### config.mk
export PLATFORM = asap7
export DESIGN_NAME = operand_fetch
export DESIGN_NICKNAME = d
export VERILOG_FILES = /design/src/rtl/cpu_pkg.sv /design/src/rtl/scoreboard32.sv /design/src/rtl/operand_fetch.sv
export SDC_FILE = /design/constraint.sdc
export NUM_CORES = 1
export LEC_CHECK = 0
export BUFFER_PORTS_ARGS = -buffer_cell BUFx4_ASAP7_75t_R
export CAP_MARGIN = 40
export CORE_UTILIZATION = 50
export CORNER = TC
export CTS_BUF_LIST = BUFx8_ASAP7_75t_R BUFx16f_ASAP7_75t_R
export DETAILED_ROUTE_END_ITERATION = 10
export GPL_TIMING_DRIVEN = 0
export PLACE_DENSITY = 0.8
export SETUP_SLACK_MARGIN = 15.0
export SLEW_MARGIN = 20
export SYNTH_ARGS = -nofsm -noshare
export SYNTH_HDL_FRONTEND = slang
export SYNTH_SLANG_ARGS = --single-unit
### constraint.sdc
# times in ps, capacitances in fF
create_clock -name clk -period 440 [get_ports clk]
set_input_delay 22 -clock clk [delete_from_list [all_inputs] [get_ports clk]]
set_output_delay 22 -clock clk [all_outputs]
set_load 2 [all_outputs]
### src/rtl/cpu_pkg.sv
// Shared CPU parameters and types for the operand-fetch stage and its scoreboard.
package cpu_pkg;

  localparam int DATA_W_DEF   = 64;
  localparam int ADDR_W_DEF   = 5;
  localparam int ZERO_REG_DEF = 31;
  localparam int NUM_REGS     = 32;

  typedef logic [NUM_REGS-1:0] pending_t;

  // True when a writeback is writing the register being looked up this cycle.
  function automatic logic wb_hit(input logic wr, input logic [ADDR_W_DEF-1:0] wa,
                                  input logic [ADDR_W_DEF-1:0] ra);
    wb_hit = wr && (wa == ra);
  endfunction

endpackage

### src/rtl/scoreboard32.sv
// Pending-write scoreboard: one bit per register, set on issue and cleared on writeback.
module scoreboard32
  import cpu_pkg::*;
#(
  parameter int ZERO_REG = ZERO_REG_DEF
) (
  input  logic                  clk,
  input  logic                  reset,
  input  logic                  set_en,
  input  logic [ADDR_W_DEF-1:0] set_addr,
  input  logic                  clr_en,
  input  logic [ADDR_W_DEF-1:0] clr_addr,
  output pending_t              pending
);

  pending_t pending_q;
  pending_t pending_d;

  // Set is applied after clear so a same-cycle issue to the same register wins.
  always_comb begin
    pending_d = pending_q;
    if (clr_en) begin
      pending_d[clr_addr] = 1'b0;
    end else begin
      pending_d = pending_d;
    end
    if (set_en) begin
      pending_d[set_addr] = 1'b1;
    end else begin
      pending_d = pending_d;
    end
    pending_d[ZERO_REG] = 1'b0;
  end

  always_ff @(posedge clk) begin
    if (reset) begin
      pending_q <= '0;
    end else begin
      pending_q <= pending_d;
    end
  end

  assign pending = pending_q;

endmodule

### src/rtl/operand_fetch.sv
// Operand-fetch stage: hazard check against the scoreboard, writeback bypass,
// and a single registered output slot with valid/ready handshake.
module operand_fetch
  import cpu_pkg::*;
#(
  parameter int DATA_W   = DATA_W_DEF,
  parameter int ADDR_W   = ADDR_W_DEF,
  parameter int ZERO_REG = ZERO_REG_DEF
) (
  input  logic              clk,
  input  logic              reset,
  input  logic              in_valid,
  output logic              in_ready,
  input  logic [ADDR_W-1:0] in_sa,
  input  logic [ADDR_W-1:0] in_sb,
  input  logic [ADDR_W-1:0] in_da,
  input  logic              in_regWrite,
  input  logic [DATA_W-1:0] in_imm,
  input  logic              in_useImm,
  output logic [ADDR_W-1:0] rdAddrA,
  output logic [ADDR_W-1:0] rdAddrB,
  input  logic [DATA_W-1:0] rdDataA,
  input  logic [DATA_W-1:0] rdDataB,
  input  logic              wb_write,
  input  logic [ADDR_W-1:0] wb_addr,
  input  logic [DATA_W-1:0] wb_data,
  output logic              out_valid,
  input  logic              out_ready,
  output logic [DATA_W-1:0] out_a,
  output logic [DATA_W-1:0] out_b,
  output logic [ADDR_W-1:0] out_da,
  output logic              out_regWrite
);

  localparam logic [ADDR_W-1:0] ZERO_A = ADDR_W'(ZERO_REG);

  pending_t          pending;
  logic              haz_a;
  logic              haz_b;
  logic              haz_waw;
  logic              issue;
  logic [DATA_W-1:0] opnd_a;
  logic [DATA_W-1:0] opnd_b;

  logic              out_valid_q, out_valid_d;
  logic [DATA_W-1:0] out_a_q, out_a_d;
  logic [DATA_W-1:0] out_b_q, out_b_d;
  logic [ADDR_W-1:0] out_da_q, out_da_d;
  logic              out_regWrite_q, out_regWrite_d;

  function automatic logic [DATA_W-1:0] fwd(input logic [ADDR_W-1:0] addr,
                                            input logic [DATA_W-1:0] rd);
    if (addr == ZERO_A) begin
      fwd = '0;
    end else if (wb_hit(wb_write, wb_addr, addr)) begin
      fwd = wb_data;
    end else begin
      fwd = rd;
    end
  endfunction

  assign rdAddrA = in_sa;
  assign rdAddrB = in_sb;

  // A same-cycle writeback resolves the hazard, so in_ready follows wb_* but not in_valid.
  always_comb begin
    haz_a    = pending[in_sa] && !wb_hit(wb_write, wb_addr, in_sa);
    haz_b    = !in_useImm && pending[in_sb] && !wb_hit(wb_write, wb_addr, in_sb);
    haz_waw  = in_regWrite && pending[in_da] && !wb_hit(wb_write, wb_addr, in_da);
    in_ready = !(haz_a || haz_b || haz_waw) && (!out_valid_q || out_ready);
    issue    = in_valid && in_ready;
    opnd_a   = fwd(in_sa, rdDataA);
    if (in_useImm) begin
      opnd_b = in_imm;
    end else begin
      opnd_b = fwd(in_sb, rdDataB);
    end
  end

  always_comb begin
    out_valid_d    = out_valid_q;
    out_a_d        = out_a_q;
    out_b_d        = out_b_q;
    out_da_d       = out_da_q;
    out_regWrite_d = out_regWrite_q;
    if (issue) begin
      out_valid_d    = 1'b1;
      out_a_d        = opnd_a;
      out_b_d        = opnd_b;
      out_da_d       = in_da;
      out_regWrite_d = in_regWrite;
    end else if (out_ready) begin
      out_valid_d = 1'b0;
    end else begin
      out_valid_d = out_valid_q;
    end
  end

  always_ff @(posedge clk) begin
    if (reset) begin
      out_valid_q    <= 1'b0;
      out_a_q        <= '0;
      out_b_q        <= '0;
      out_da_q       <= '0;
      out_regWrite_q <= 1'b0;
    end else begin
      out_valid_q    <= out_valid_d;
      out_a_q        <= out_a_d;
      out_b_q        <= out_b_d;
      out_da_q       <= out_da_d;
      out_regWrite_q <= out_regWrite_d;
    end
  end

  assign out_valid    = out_valid_q;
  assign out_a        = out_a_q;
  assign out_b        = out_b_q;
  assign out_da       = out_da_q;
  assign out_regWrite = out_regWrite_q;

  scoreboard32 #(.ZERO_REG(ZERO_REG)) u_sb (
    .clk      (clk),
    .reset    (reset),
    .set_en   (issue && in_regWrite && (in_da != ZERO_A)),
    .set_addr (in_da),
    .clr_en   (wb_write),
    .clr_addr (wb_addr),
    .pending  (pending)
  );

endmodule

==> run_results.csv, run 1 <==
group,metric,value,unit
outcome,outcome,"finished, final reports clean",
timing,fin_crit_sh,96.5,%
worst_setup_path,worstSetupPathType,"reg2reg",
timing,max_slew_margin,60.8,%
clock_network,clk_latency,81,ps
flow_run,drv_cap,0,
worst_setup_path,crit_chain,"NAND2x1 > OA211x2 > OA211x2 > OR4x1 > OA221x2 > OR5x1 > BUFx6f > BUFx4f > BUFx6f > NAND2x1 > AND3x1",
worst_setup_path,r2r-start,"u_sb.pending[11]$_SDFF_PP0_",
timing,setup_viol,0,
logic_synthesis,synthesis.nets,1682,
logic_synthesis,synth-seq-cells,166,
min_path,min_path_type,"in2reg",
place,dp_hpwl,4.25,mm
layout,num_antenna_cells,0,
clock_network,cts-root-buf,"BUFx8",
floorplanning,initial_core_util,50.9,%
worst_setup_path,arrival,489,ps
layout,drive_above_1_share,47.6,%
worst_setup_path,critPathSlowestCell,"DFFHQNx1",
logic_synthesis,yosysSeqAreaShare,30.5,%
grt,grt_max_degree,17,
grt,grt_overflow,0,
grt,grt_pass1_vias,14200,
floorplanning,die_height,19.8,microns
clock_network,cts_tree,"built",
floorplanning,core,312,sq um
power,p_leak,220,nW
worst_setup_path,worst-path-buf-inv,3,
min_path,hold_path_end,"out_a[62]$_SDFFE_PP0P_",
worst_setup_path,startpoint_type,"flop",
route,drt_iter0_markers,412,
logic_synthesis,synthCells,1399,
timing,fin_skew,8.30,ps
route,totalWireLength,5.34,mm
clock_network,htreeDepth,4,
route,wl_per_cell,2.60,microns
power,power_density,6970,nW/um^2
logic_synthesis,avgSynthCellArea,0.113,sq um
timing,max_freq,2360,MHz
worst_setup_path,path_delay_family,"simple AND/OR/NAND/NOR gates",
place,io_buffers,417,
route,vias_per_cell,7.38,
layout,fin_nets,2195,
timing,final_hold_viol_count,0,
layout,area_delta_synth_final,38.6,%
floorplanning,num_rows,65,
floorplanning,io_pins,429,
min_path,hold_depth,4,
power,ir_worst_vdd,4.13,mV
worst_setup_path,rrSetupSlack,16,ps
route,antenna_left,0,
route,drc_errors,0,
clock_network,cts_sinks,166,
grt,grt_pass1_wl,7.72,mm
worst_setup_path,cp-end-kind,"flop",
worst_setup_path,cpPeakStageDelay,72,ps
clock_network,ctsLongestPathBuffers,2,
grt,track_usage,15.9,%
worst_setup_path,crit_required,505,ps
place,placed_cell_area,205,sq um
logic_synthesis,ys_warn_count,1,
worst_setup_path,critPathMaxFanout,10,
worst_setup_path,rr_worst_depth,11,
clock_network,cts_made_buffers,17,
layout,n_fill_cell,1627,
floorplanning,die_area,393,sq um
layout,utilization,70.5,%
logic_synthesis,yosysUniqueCellTypes,33,
place,place.gp.congestion,0.631,
layout,fin_area,220,sq um
worst_setup_path,rr_endpoint,"out_b[60]$_SDFFE_PP0P_",
min_path,worstHoldStart,"rdDataA[62]",
floorplanning,die_x,19.8,microns
timing,fin_crit,424,ps
timing,rsz0062_at_grt,"yes",
route,drt_first_pass_iters,5,
logic_synthesis,netlist_area,159,sq um
timing,finalMaxSlewViolations,0,
clock_network,cts.clk_slew.worst_paths,17,ps
timing,worstMarginPinSlew,125,ps
route,num_vias,15200,
==> cell families (layout without fill, tap and decap cells) <==
| kind of cell | after synthesis | in the layout | share of synthesized area (%) |
|---|---|---|---|
| compound gates | 446 | 446 | 30.4 |
| xor+xnor | 13 | 13 | 1.31 |
| buf+inv | 308 | 834 | 11.7 |
| flops | 166 | 166 | 30.5 |
| simple gates | 466 | 466 | 26.0 |
==> final cells by class <==
| class | count | area (sq um) | share of cell area (%) |
|---|---|---|---|
| buffer | 131 | 12.4 | 5.62 |
| clock inverter | 14 | 2.08 | 0.948 |
| sequential | 166 | 48.4 | 22.0 |
| multi-input combinational | 925 | 91.7 | 41.7 |
| inverter | 177 | 7.77 | 3.53 |
| tap | 130 | 3.79 | 1.72 |
| timing repair buffer | 494 | 48.3 | 21.9 |
| clock buffer | 18 | 5.48 | 2.49 |
==> worst min-delay path, stage by stage <==
cell	delay (ps)
BUFx4	22
AO21x1	20
AO21x1	18
AND2x2	19
==> synth_stat cells <==
cell	instances	area share [%]
OAI22x1	13	1.2
BUFx3	13	0.72
AND5x1	1	0.074
AND3x1	89	4.9
AOI21x1	8	0.59
NAND3x1	1	0.10
OA21x2	13	0.84
AO32x1	15	1.1
OA221x2	2	0.29
OR3x1	14	0.77
BUFx12f	2	0.33
BUFx4f	6	0.44
BUFx6f	6	0.55
OR5x1	4	0.29
DFFHQNx1	166	31
NOR2x1	21	1.2
XNOR2x2	7	0.71
AND4x1	5	0.32
AO22x1	6	0.50
AO21x1	222	12
XOR2x2	6	0.61
NOR3x1	2	0.20
INVx1	175	4.8
BUFx2	104	4.8
OA31x2	2	0.28
AO221x1	70	6.4
AND2x2	197	11
INVx2	2	0.074
OA211x2	29	2.1
OR4x1	6	0.39
NAND2x1	124	6.8
OAI21x1	66	4.9
OR2x2	2	0.11
==> timing repair <==
action	in CTS	in global routing
setup buffers	3	1
gates resized for setup	29	9
hold buffers	71	1
setup endpoints to repair	149	165
cloned	1	0
pin swaps	6	6
endpoints found under the hold margin	71	1
==> per-layer routing <==
metal | vias to the layer above | share of wire (%) | GRT usage, % | wire length (microns)
M7 | - | 0 | 0 | 0
M6 | 2 | 0.13 | 0.679 | 7
M5 | 6 | 5.5 | 4.38 | 292
M4 | 277 | 16 | 6.22 | 830
M3 | 1388 | 46 | 32.4 | 2460
M2 | 7748 | 33 | 34.2 | 1750
M1 | 5739 | - | - | -
==> sequential cells by signal, indices dropped and copies added (netlist names) <==
name	cells
out_valid	1
u_sb.pending	31
out_regWrite	1
out_b	64
out_a	64
out_da	5
==> worst max path at each step <==
| stage | from | end | cells past startpoint |
|---|---|---|---|
| 4_1_cts | u_sb.pending[11]$_SDFF_PP0_ | out_a[32]$_SDFFE_PP0P_ | 11 |
| 3_5_place_dp | u_sb.pending[11]$_SDFF_PP0_ | out_a[31]$_SDFFE_PP0P_ | 12 |
| 3_3_place_gp | u_sb.pending[11]$_SDFF_PP0_ | out_b[11]$_SDFFE_PP0P_ | 11 |
| 5_1_grt | u_sb.pending[11]$_SDFF_PP0_ | u_sb.pending[25]$_SDFF_PP0_ | 11 |
| 6_report | u_sb.pending[11]$_SDFF_PP0_ | out_b[60]$_SDFFE_PP0P_ | 11 |
| 2_1_floorplan | u_sb.pending[11]$_SDFF_PP0_ | u_sb.pending[25]$_SDFF_PP0_ | 11 |
==> power breakdown <==
part	internal (mW)	total, mW	switching [mW]
logic	0.267	0.470	0.203
clock network	0.284	0.508	0.224
registers	0.521	0.555	0.0345
==> per-stage QoR <==
| step | worst slack [ps] | hold WS (ps) | std cells | setup TNS, ps | power, mW |
|---|---|---|---|---|---|
| after floorplan | 30.4 | 37.0 | 1399 | 0 | 0.825 |
| after global placement | 0.721 | 60.6 | 1946 | 0 | 1.01 |
| after detailed placement | -1.17 | 60.5 | 1946 | -2.31 | 1.02 |
| after CTS | 16.6 | 0.647 | 2053 | 0 | 1.53 |
| after global routing | 7.85 | 2.80 | 2055 | 0 | 1.57 |
| final | 15.6 | 4.10 | 2055 | 0 | 1.53 |
==> cells in the final DEF (no fill, tap or decap), drive strengths merged, types with 7 or more instances in the layout <==
master and count:
BUF 643, AO21 222, AND2 197, INV 188
DFFHQN 166, NAND2 124, AND3 89, AO221 70
OAI21 66, OA211 29, NOR2 21, AO32 15
OR3 14, OA21 13, OAI22 13, AOI21 8
XNOR2 7
(Power assumes the default switching activity.)
==> inputs of run 2 (changes only) <==
==> constraint.sdc (replaced) <==
# times in ps, capacitances in fF
create_clock -name clk -period 440 [get_ports clk]
set_input_delay 66 -clock clk [delete_from_list [all_inputs] [get_ports clk]]
set_output_delay 66 -clock clk [all_outputs]
set_load 2 [all_outputs]
==> run 2 against run 1 <==
  * Sequential share of layout area rose by 0.49 points
  * Worst hold slack improved by 17 ps
  * Wire length fell by 1.3%
  * Sequential cell count did not move
  * Cell count fell by 3.5%
  * Global-route usage fell by 0.23 points
  * Register-to-register slack barely moved
==> run_results.csv, run 2 (same netlist as run 1, synthesis figures left out) <==
group,metric,value,unit
outcome,outcome,"finished, final reports clean",
clock_network,cts-root-buf,"BUFx8",
grt,grt_pass1_wl,7.57,mm
layout,multi_input_area,91.7,sq um
route,num_vias,14900,
floorplanning,io_pins,429,
place,placed_cell_area,205,sq um
worst_setup_path,critPathMaxFanout,3,
layout,drive_above_1_share,45.7,%
floorplanning,die_x,19.8,microns
floorplanning,die_area,393,sq um
clock_network,cts.clk_slew.worst_paths,17,ps
place,dp_hpwl,4.29,mm
timing,worstMarginPinSlew,124,ps
worst_setup_path,rrSetupSlack,16,ps
route,antenna_left,0,
route,drc_errors,0,
grt,track_usage,15.7,%
worst_setup_path,arrival,367,ps
route,vias_per_cell,7.53,
timing,fin_crit,433,ps
worst_setup_path,path_delay_family,"simple AND/OR/NAND/NOR gates",
timing,holdWs,20.8,ps
grt,grt_overflow,0,
flow_run,drv_cap,0,
place,place.gp.congestion,0.663,
power,power_density,7250,nW/um^2
worst_setup_path,cp-end-kind,"primary output",
worst_setup_path,critPathSlowestCell,"DFFHQNx1",
min_path,min_path_type,"in2reg",
route,dr_wl_m3,2.35,mm
route,drt_first_pass_iters,4,
clock_network,cts_made_buffers,17,
layout,n_fill_cell,1692,
route,wl_m4,902,microns
floorplanning,die_height,19.8,microns
timing,fin_crit_sh,98.4,%
worst_setup_path,worst-path-buf-inv,1,
timing,rsz0062_at_grt,"yes",
worst_setup_path,crit_required,374,ps
worst_setup_path,worstSetupPathType,"reg2out",
floorplanning,core,312,sq um
clock_network,htreeDepth,4,
timing,finalMaxSlewViolations,0,
timing,max_slew_margin,61.3,%
worst_setup_path,startpoint_type,"flop",
timing,final_hold_viol_count,0,
layout,final_common_cell,"BUFx4",
layout,area_delta_synth_final,35.6,%
layout,final_cell_mix,"BUFx4, AO21x1, AND2x2, INVx1, DFFHQNx1",
floorplanning,initial_core_util,50.9,%
floorplanning,num_rows,65,
clock_network,cts_tree,"built",
worst_setup_path,cpPeakStageDelay,69,ps
layout,ff_latch_area,48.4,sq um
route,totalWireLength,5.28,mm
timing,max_freq,2310,MHz
route,wl_per_cell,2.66,microns
route,wl_m2,1.70,mm
power,ir_worst_vdd,3.96,mV
route,drt_iter0_markers,411,
worst_setup_path,crit_chain,"NAND2x1 > OA211x2 > OA21x2 > OR4x1 > OA221x2 > OR3x1 > NOR2x1 > BUFx4f",
power,p_leak,217,nW
layout,fin_area,215,sq um
layout,fin_nets,2123,
clock_network,clk_latency,83,ps
place,io_buffers,417,
timing,setup_viol,0,
clock_network,ctsLongestPathBuffers,2,
layout,num_antenna_cells,0,
timing,fin_skew,9.44,ps
grt,grt_pass1_vias,13500,
grt,grt_max_degree,17,
clock_network,cts_sinks,166,
-- run 2: power breakdown --
group / switching [mW] / internal (mW) / leakage, nW
logic: 0.200 / 0.261 / 169
registers: 0.0344 / 0.521 / 37.2
clock network: 0.223 / 0.320 / 11.5
total: 0.457 / 1.10 / 217
-- run 2: cell type report --
| class | count | share of cell area (%) |
|---|---|---|
| Clock inverter | 11 | 0.576 |
| Buffer | 131 | 5.96 |
| Clock buffer | 21 | 2.93 |
| Inverter | 177 | 3.62 |
| Sequential cell | 166 | 22.5 |
| Tap cell | 130 | 1.76 |
| Multi-Input combinational cell | 925 | 42.6 |
| Timing Repair Buffer | 422 | 20.0 |
-- run 2: path summary, 6_finish.rpt --
kind	start	end	cells past startpoint
max	u_sb.pending[11]$_SDFF_PP0_	in_ready	8
min reg2reg	out_b[54]$_SDFFE_PP0P_	out_b[54]$_SDFFE_PP0P_	2
min	out_ready	out_valid$_SDFFE_PP0P_	3
max reg2reg	u_sb.pending[11]$_SDFF_PP0_	out_b[57]$_SDFFE_PP0P_	11
-- run 2: timing repair --
item,in CTS,in global routing
gates resized for setup,27,16
endpoints found under the setup margin,136,158
pin swaps,3,8
setup buffers,2,1
cloned,0,2
hold buffers,0,0
-- run 2: through the flow --
step / setup WS (ps) / power (mW) / utilization [%] / instances / setup TNS [ps]
floorplan: 12.7 / 0.825 / - / 1399 / 0
global placement: -34.6 / 1.01 / 65.8 / 1946 / -4452
detailed placement: -36.1 / 1.02 / 65.8 / 1946 / -4705
CTS: 8.66 / 1.55 / 68.7 / 1980 / 0
global route: 2.26 / 1.59 / 69.0 / 1983 / 0
finish: 7.04 / 1.56 / 69.0 / 1983 / 0
-- run 2: worst register-to-register path, stage by stage, from the launching register on --
cell and delay [ps]:
DFFHQNx1 69, NAND2x1 13, OA211x2 36, OA211x2 33, OR4x1 35, OA221x2 39, OR5x1 42, BUFx6f 24
BUFx4 37, BUFx4 33, AO221x1 34, AND3x1 19
-- run 2: layer usage --
| metal | track usage (%) | part of all wire [%] | vias to the layer above |
|---|---|---|---|
| M3 | 30.7 | 45 | 1421 |
| M1 | - | - | 5595 |
| M4 | 7.08 | 17 | 259 |
| M7 | 0 | 0.076 | - |
| M6 | 0 | 0.038 | 4 |
| M2 | 34.2 | 32 | 7645 |
| M5 | 5.02 | 5.9 | 6 |
==> inputs of run 3 (changes only) <==
--- a/config.mk
+++ b/config.mk
@@ -5,14 +5,15 @@
 export SDC_FILE = /design/constraint.sdc
 export NUM_CORES = 1
 export LEC_CHECK = 0
-export BUFFER_PORTS_ARGS = -buffer_cell BUFx4_ASAP7_75t_R
+export ABC_AREA = 1
 export CAP_MARGIN = 40
 export CORE_UTILIZATION = 50
 export CORNER = TC
 export CTS_BUF_LIST = BUFx8_ASAP7_75t_R BUFx16f_ASAP7_75t_R
 export DETAILED_ROUTE_END_ITERATION = 10
+export DONT_BUFFER_PORTS = 1
 export GPL_TIMING_DRIVEN = 0
-export PLACE_DENSITY = 0.8
+export PLACE_DENSITY = 0.68
 export SETUP_SLACK_MARGIN = 15.0
 export SLEW_MARGIN = 20
 export SYNTH_ARGS = -nofsm -noshare
==> run 3 against run 2 <==
  * Worst hold slack got worse by 16 ps
  * Wire length grew 9.5%
  * Critical endpoint unchanged
  * Register-to-register slack better by 57 ps
  * Clock skew up 7.2 ps
==> run_results.csv, run 3 <==
group,metric,value,unit
outcome,outcome,"finished, final reports clean",
worst_setup_path,cp-end-kind,"primary output",
logic_synthesis,synth_area_leader_cell,"DFFHQNx1",
logic_synthesis,yosysUniqueCellTypes,30,
power,clockPowerShare,37.3,%
timing,fin_skew,16.7,ps
logic_synthesis,yosysTopAreaCellShare,25.8,%
power,p_total,1.42,mW
layout,drive_above_1_share,28.2,%
logic_synthesis,synthArstFlopShare,0,%
route,wl_per_cell,3.25,microns
worst_setup_path,crit_required,374,ps
clock_network,cts-root-buf,"BUFx8",
min_path,min_path_type,"in2reg",
worst_setup_path,critPathMaxFanout,4,
timing,rsz0062_at_grt,"no",
flow_run,drv_cap,0,
timing,fin_crit_sh,93.6,%
timing,final_hold_viol_count,0,
route,drt_iter0_markers,314,
logic_synthesis,netlist_area,187,sq um
power,power_density,7130,nW/um^2
layout,area_delta_synth_final,6.19,%
timing,max_slew_margin,66.5,%
clock_network,cts_made_buffers,17,
worst_setup_path,arrival,346,ps
clock_network,cts.clk_slew.worst_paths,14,ps
grt,grt_max_degree,17,
power,ir_worst_vdd,3.42,mV
power,p_comb_share,25.0,%
route,drc_errors,0,
floorplanning,core,371,sq um
power,p_int,0.973,mW
layout,final_common_cell,"INVx1",
place,io_buffers,0,
timing,max_freq,2430,MHz
timing,final.setup.tns,0,ps
layout,ff_latch_area,48.4,sq um
route,antenna_left,0,
timing,setup_viol,0,
clock_network,clk_latency,89,ps
place,place.gp.congestion,0.630,
logic_synthesis,synth-seq-cells,166,
timing,fin_crit,412,ps
floorplanning,num_rows,71,
power,p_sw,0.446,mW
logic_synthesis,synth_area_leaders,"DFFHQNx1, AOI21x1, OAI21x1",
clock_network,htreeDepth,4,
floorplanning,die_height,21.4,microns
power,swShare,31.4,%
layout,final_cell_mix,"INVx1, AOI21x1, OAI21x1, OA21x2, DFFHQNx1",
logic_synthesis,yosysSeqAreaShare,25.8,%
logic_synthesis,synthesis.nets,1885,
logic_synthesis,synth_common_cells,"INVx1, AOI21x1, OAI21x1",
clock_network,cts_sinks,166,
logic_synthesis,avgSynthCellArea,0.117,sq um
grt,grt_overflow,0,
route,totalWireLength,5.78,mm
route,vias_per_cell,8.30,
logic_synthesis,synthCells,1602,
timing,worstMarginPinSlew,107,ps
worst_setup_path,startpoint_type,"flop",
timing,finalMaxSlewViolations,0,
floorplanning,io_pins,429,
clock_network,ctsLongestPathBuffers,2,
grt,grt_pass1_vias,13500,
route,drt_first_pass_iters,4,
layout,n_fill_cell,2043,
route,num_vias,14700,
worst_setup_path,worstSetupPathType,"reg2out",
floorplanning,initial_core_util,50.6,%
power,seq_power_share,37.6,%
layout,multi_input_area,112,sq um
floorplanning,die_x,21.4,microns
layout,num_antenna_cells,0,
grt,grt_pass1_wl,8.26,mm
logic_synthesis,yosysMostFrequentCell,"INVx1",
clock_network,cts_tree,"built",
place,dp_hpwl,4.78,mm
clock_network,postCtsSetupRepairBufs,0,
power,p_leak,176,nW
grt,track_usage,14.9,%
logic_synthesis,ys.flop_type,"DFFHQNx1",
layout,fin_nets,1905,
floorplanning,die_area,456,sq um
logic_synthesis,ys_warn_count,1,
## run 3: cells by family after synthesis
logic type / share of synthesized area [%]
DFF: 25.8
AOI/OAI and AO/OA: 39.7
and+or+nand+nor: 19.1
buffers and inverters: 14.5
xor gates and xnor gates: 0.941
## run 3: layout make-up
cell class                 instances  share of cell area (%)
tap                              142                    2.08
timing repair buffer               1                  0.0366
buffer                           146                    8.34
clock inverter                     9                   0.366
inverter                         234                    5.29
clock buffer                      23                    3.34
sequential                       166                    24.3
multi-input combinational       1056                    56.2
## run 3: power groups by stage
stage	Sequential [mW]	Clock (mW)	Combinational [mW]
after floorplan	0.543	0	0.313
final	0.534	0.530	0.355
after global placement	0.546	0	0.353
after CTS	0.535	0.531	0.356
after global routing	0.536	0.546	0.369
after detailed placement	0.547	0	0.355
## run 3: final timing paths
| check | start | end | slack, ps | cells past startpoint |
|---|---|---|---|---|
| max | u_sb.pending[25]$_SDFF_PP0_ | in_ready | 28 | 10 |
| max reg2reg | u_sb.pending[30]$_SDFF_PP0_ | u_sb.pending[8]$_SDFF_PP0_ | 73 | 14 |
| min reg2reg | out_a[45]$_SDFFE_PP0P_ | out_a[45]$_SDFFE_PP0P_ | 53 | 1 |
| min | in_imm[21] | out_b[21]$_SDFFE_PP0P_ | 5 | 3 |
## run 3: stage by stage
step / utilization [%] / cells / area [sq um] / hold slack, ps / setup slack [ps]
floorplan: - / 1602 / 187 / 51.3 / 84.3
global placement: 51.7 / 1744 / 192 / 52.5 / 37.9
detailed placement: 51.7 / 1744 / 192 / 52.9 / 37.8
CTS: 53.7 / 1777 / 199 / 4.50 / 31.3
global route: 53.7 / 1777 / 199 / 1.07 / 15.7
finish: 53.7 / 1777 / 199 / 4.56 / 28.2
## run 3: metal layers
layer | up-vias | GRT usage [%] | wire [microns]
M7 | - | 0.0617 | 3
M5 | 4 | 6.21 | 417
M6 | 4 | 0.0412 | 4
M3 | 1236 | 29.4 | 2640
M1 | 5410 | - | -
M4 | 326 | 7.03 | 861
M2 | 7765 | 30.6 | 1850
## run 3: what timing repair did
action,in CTS,in global routing
hold buffers,1,0
hold endpoints to repair,1,0
gates resized for setup,0,1
setup endpoints to repair,0,1
## run 3: critical path, cell delays in order, from the launching register on
cell      delay (ps)
DFFHQNx1          69
INVx1             24
NAND2x1           14
AOI21x1           16
OAI21x1           13
NAND2x1           18
NOR2x1            15
NAND2x1           16
AOI21x1           15
NAND3x1           32
INVx1             24
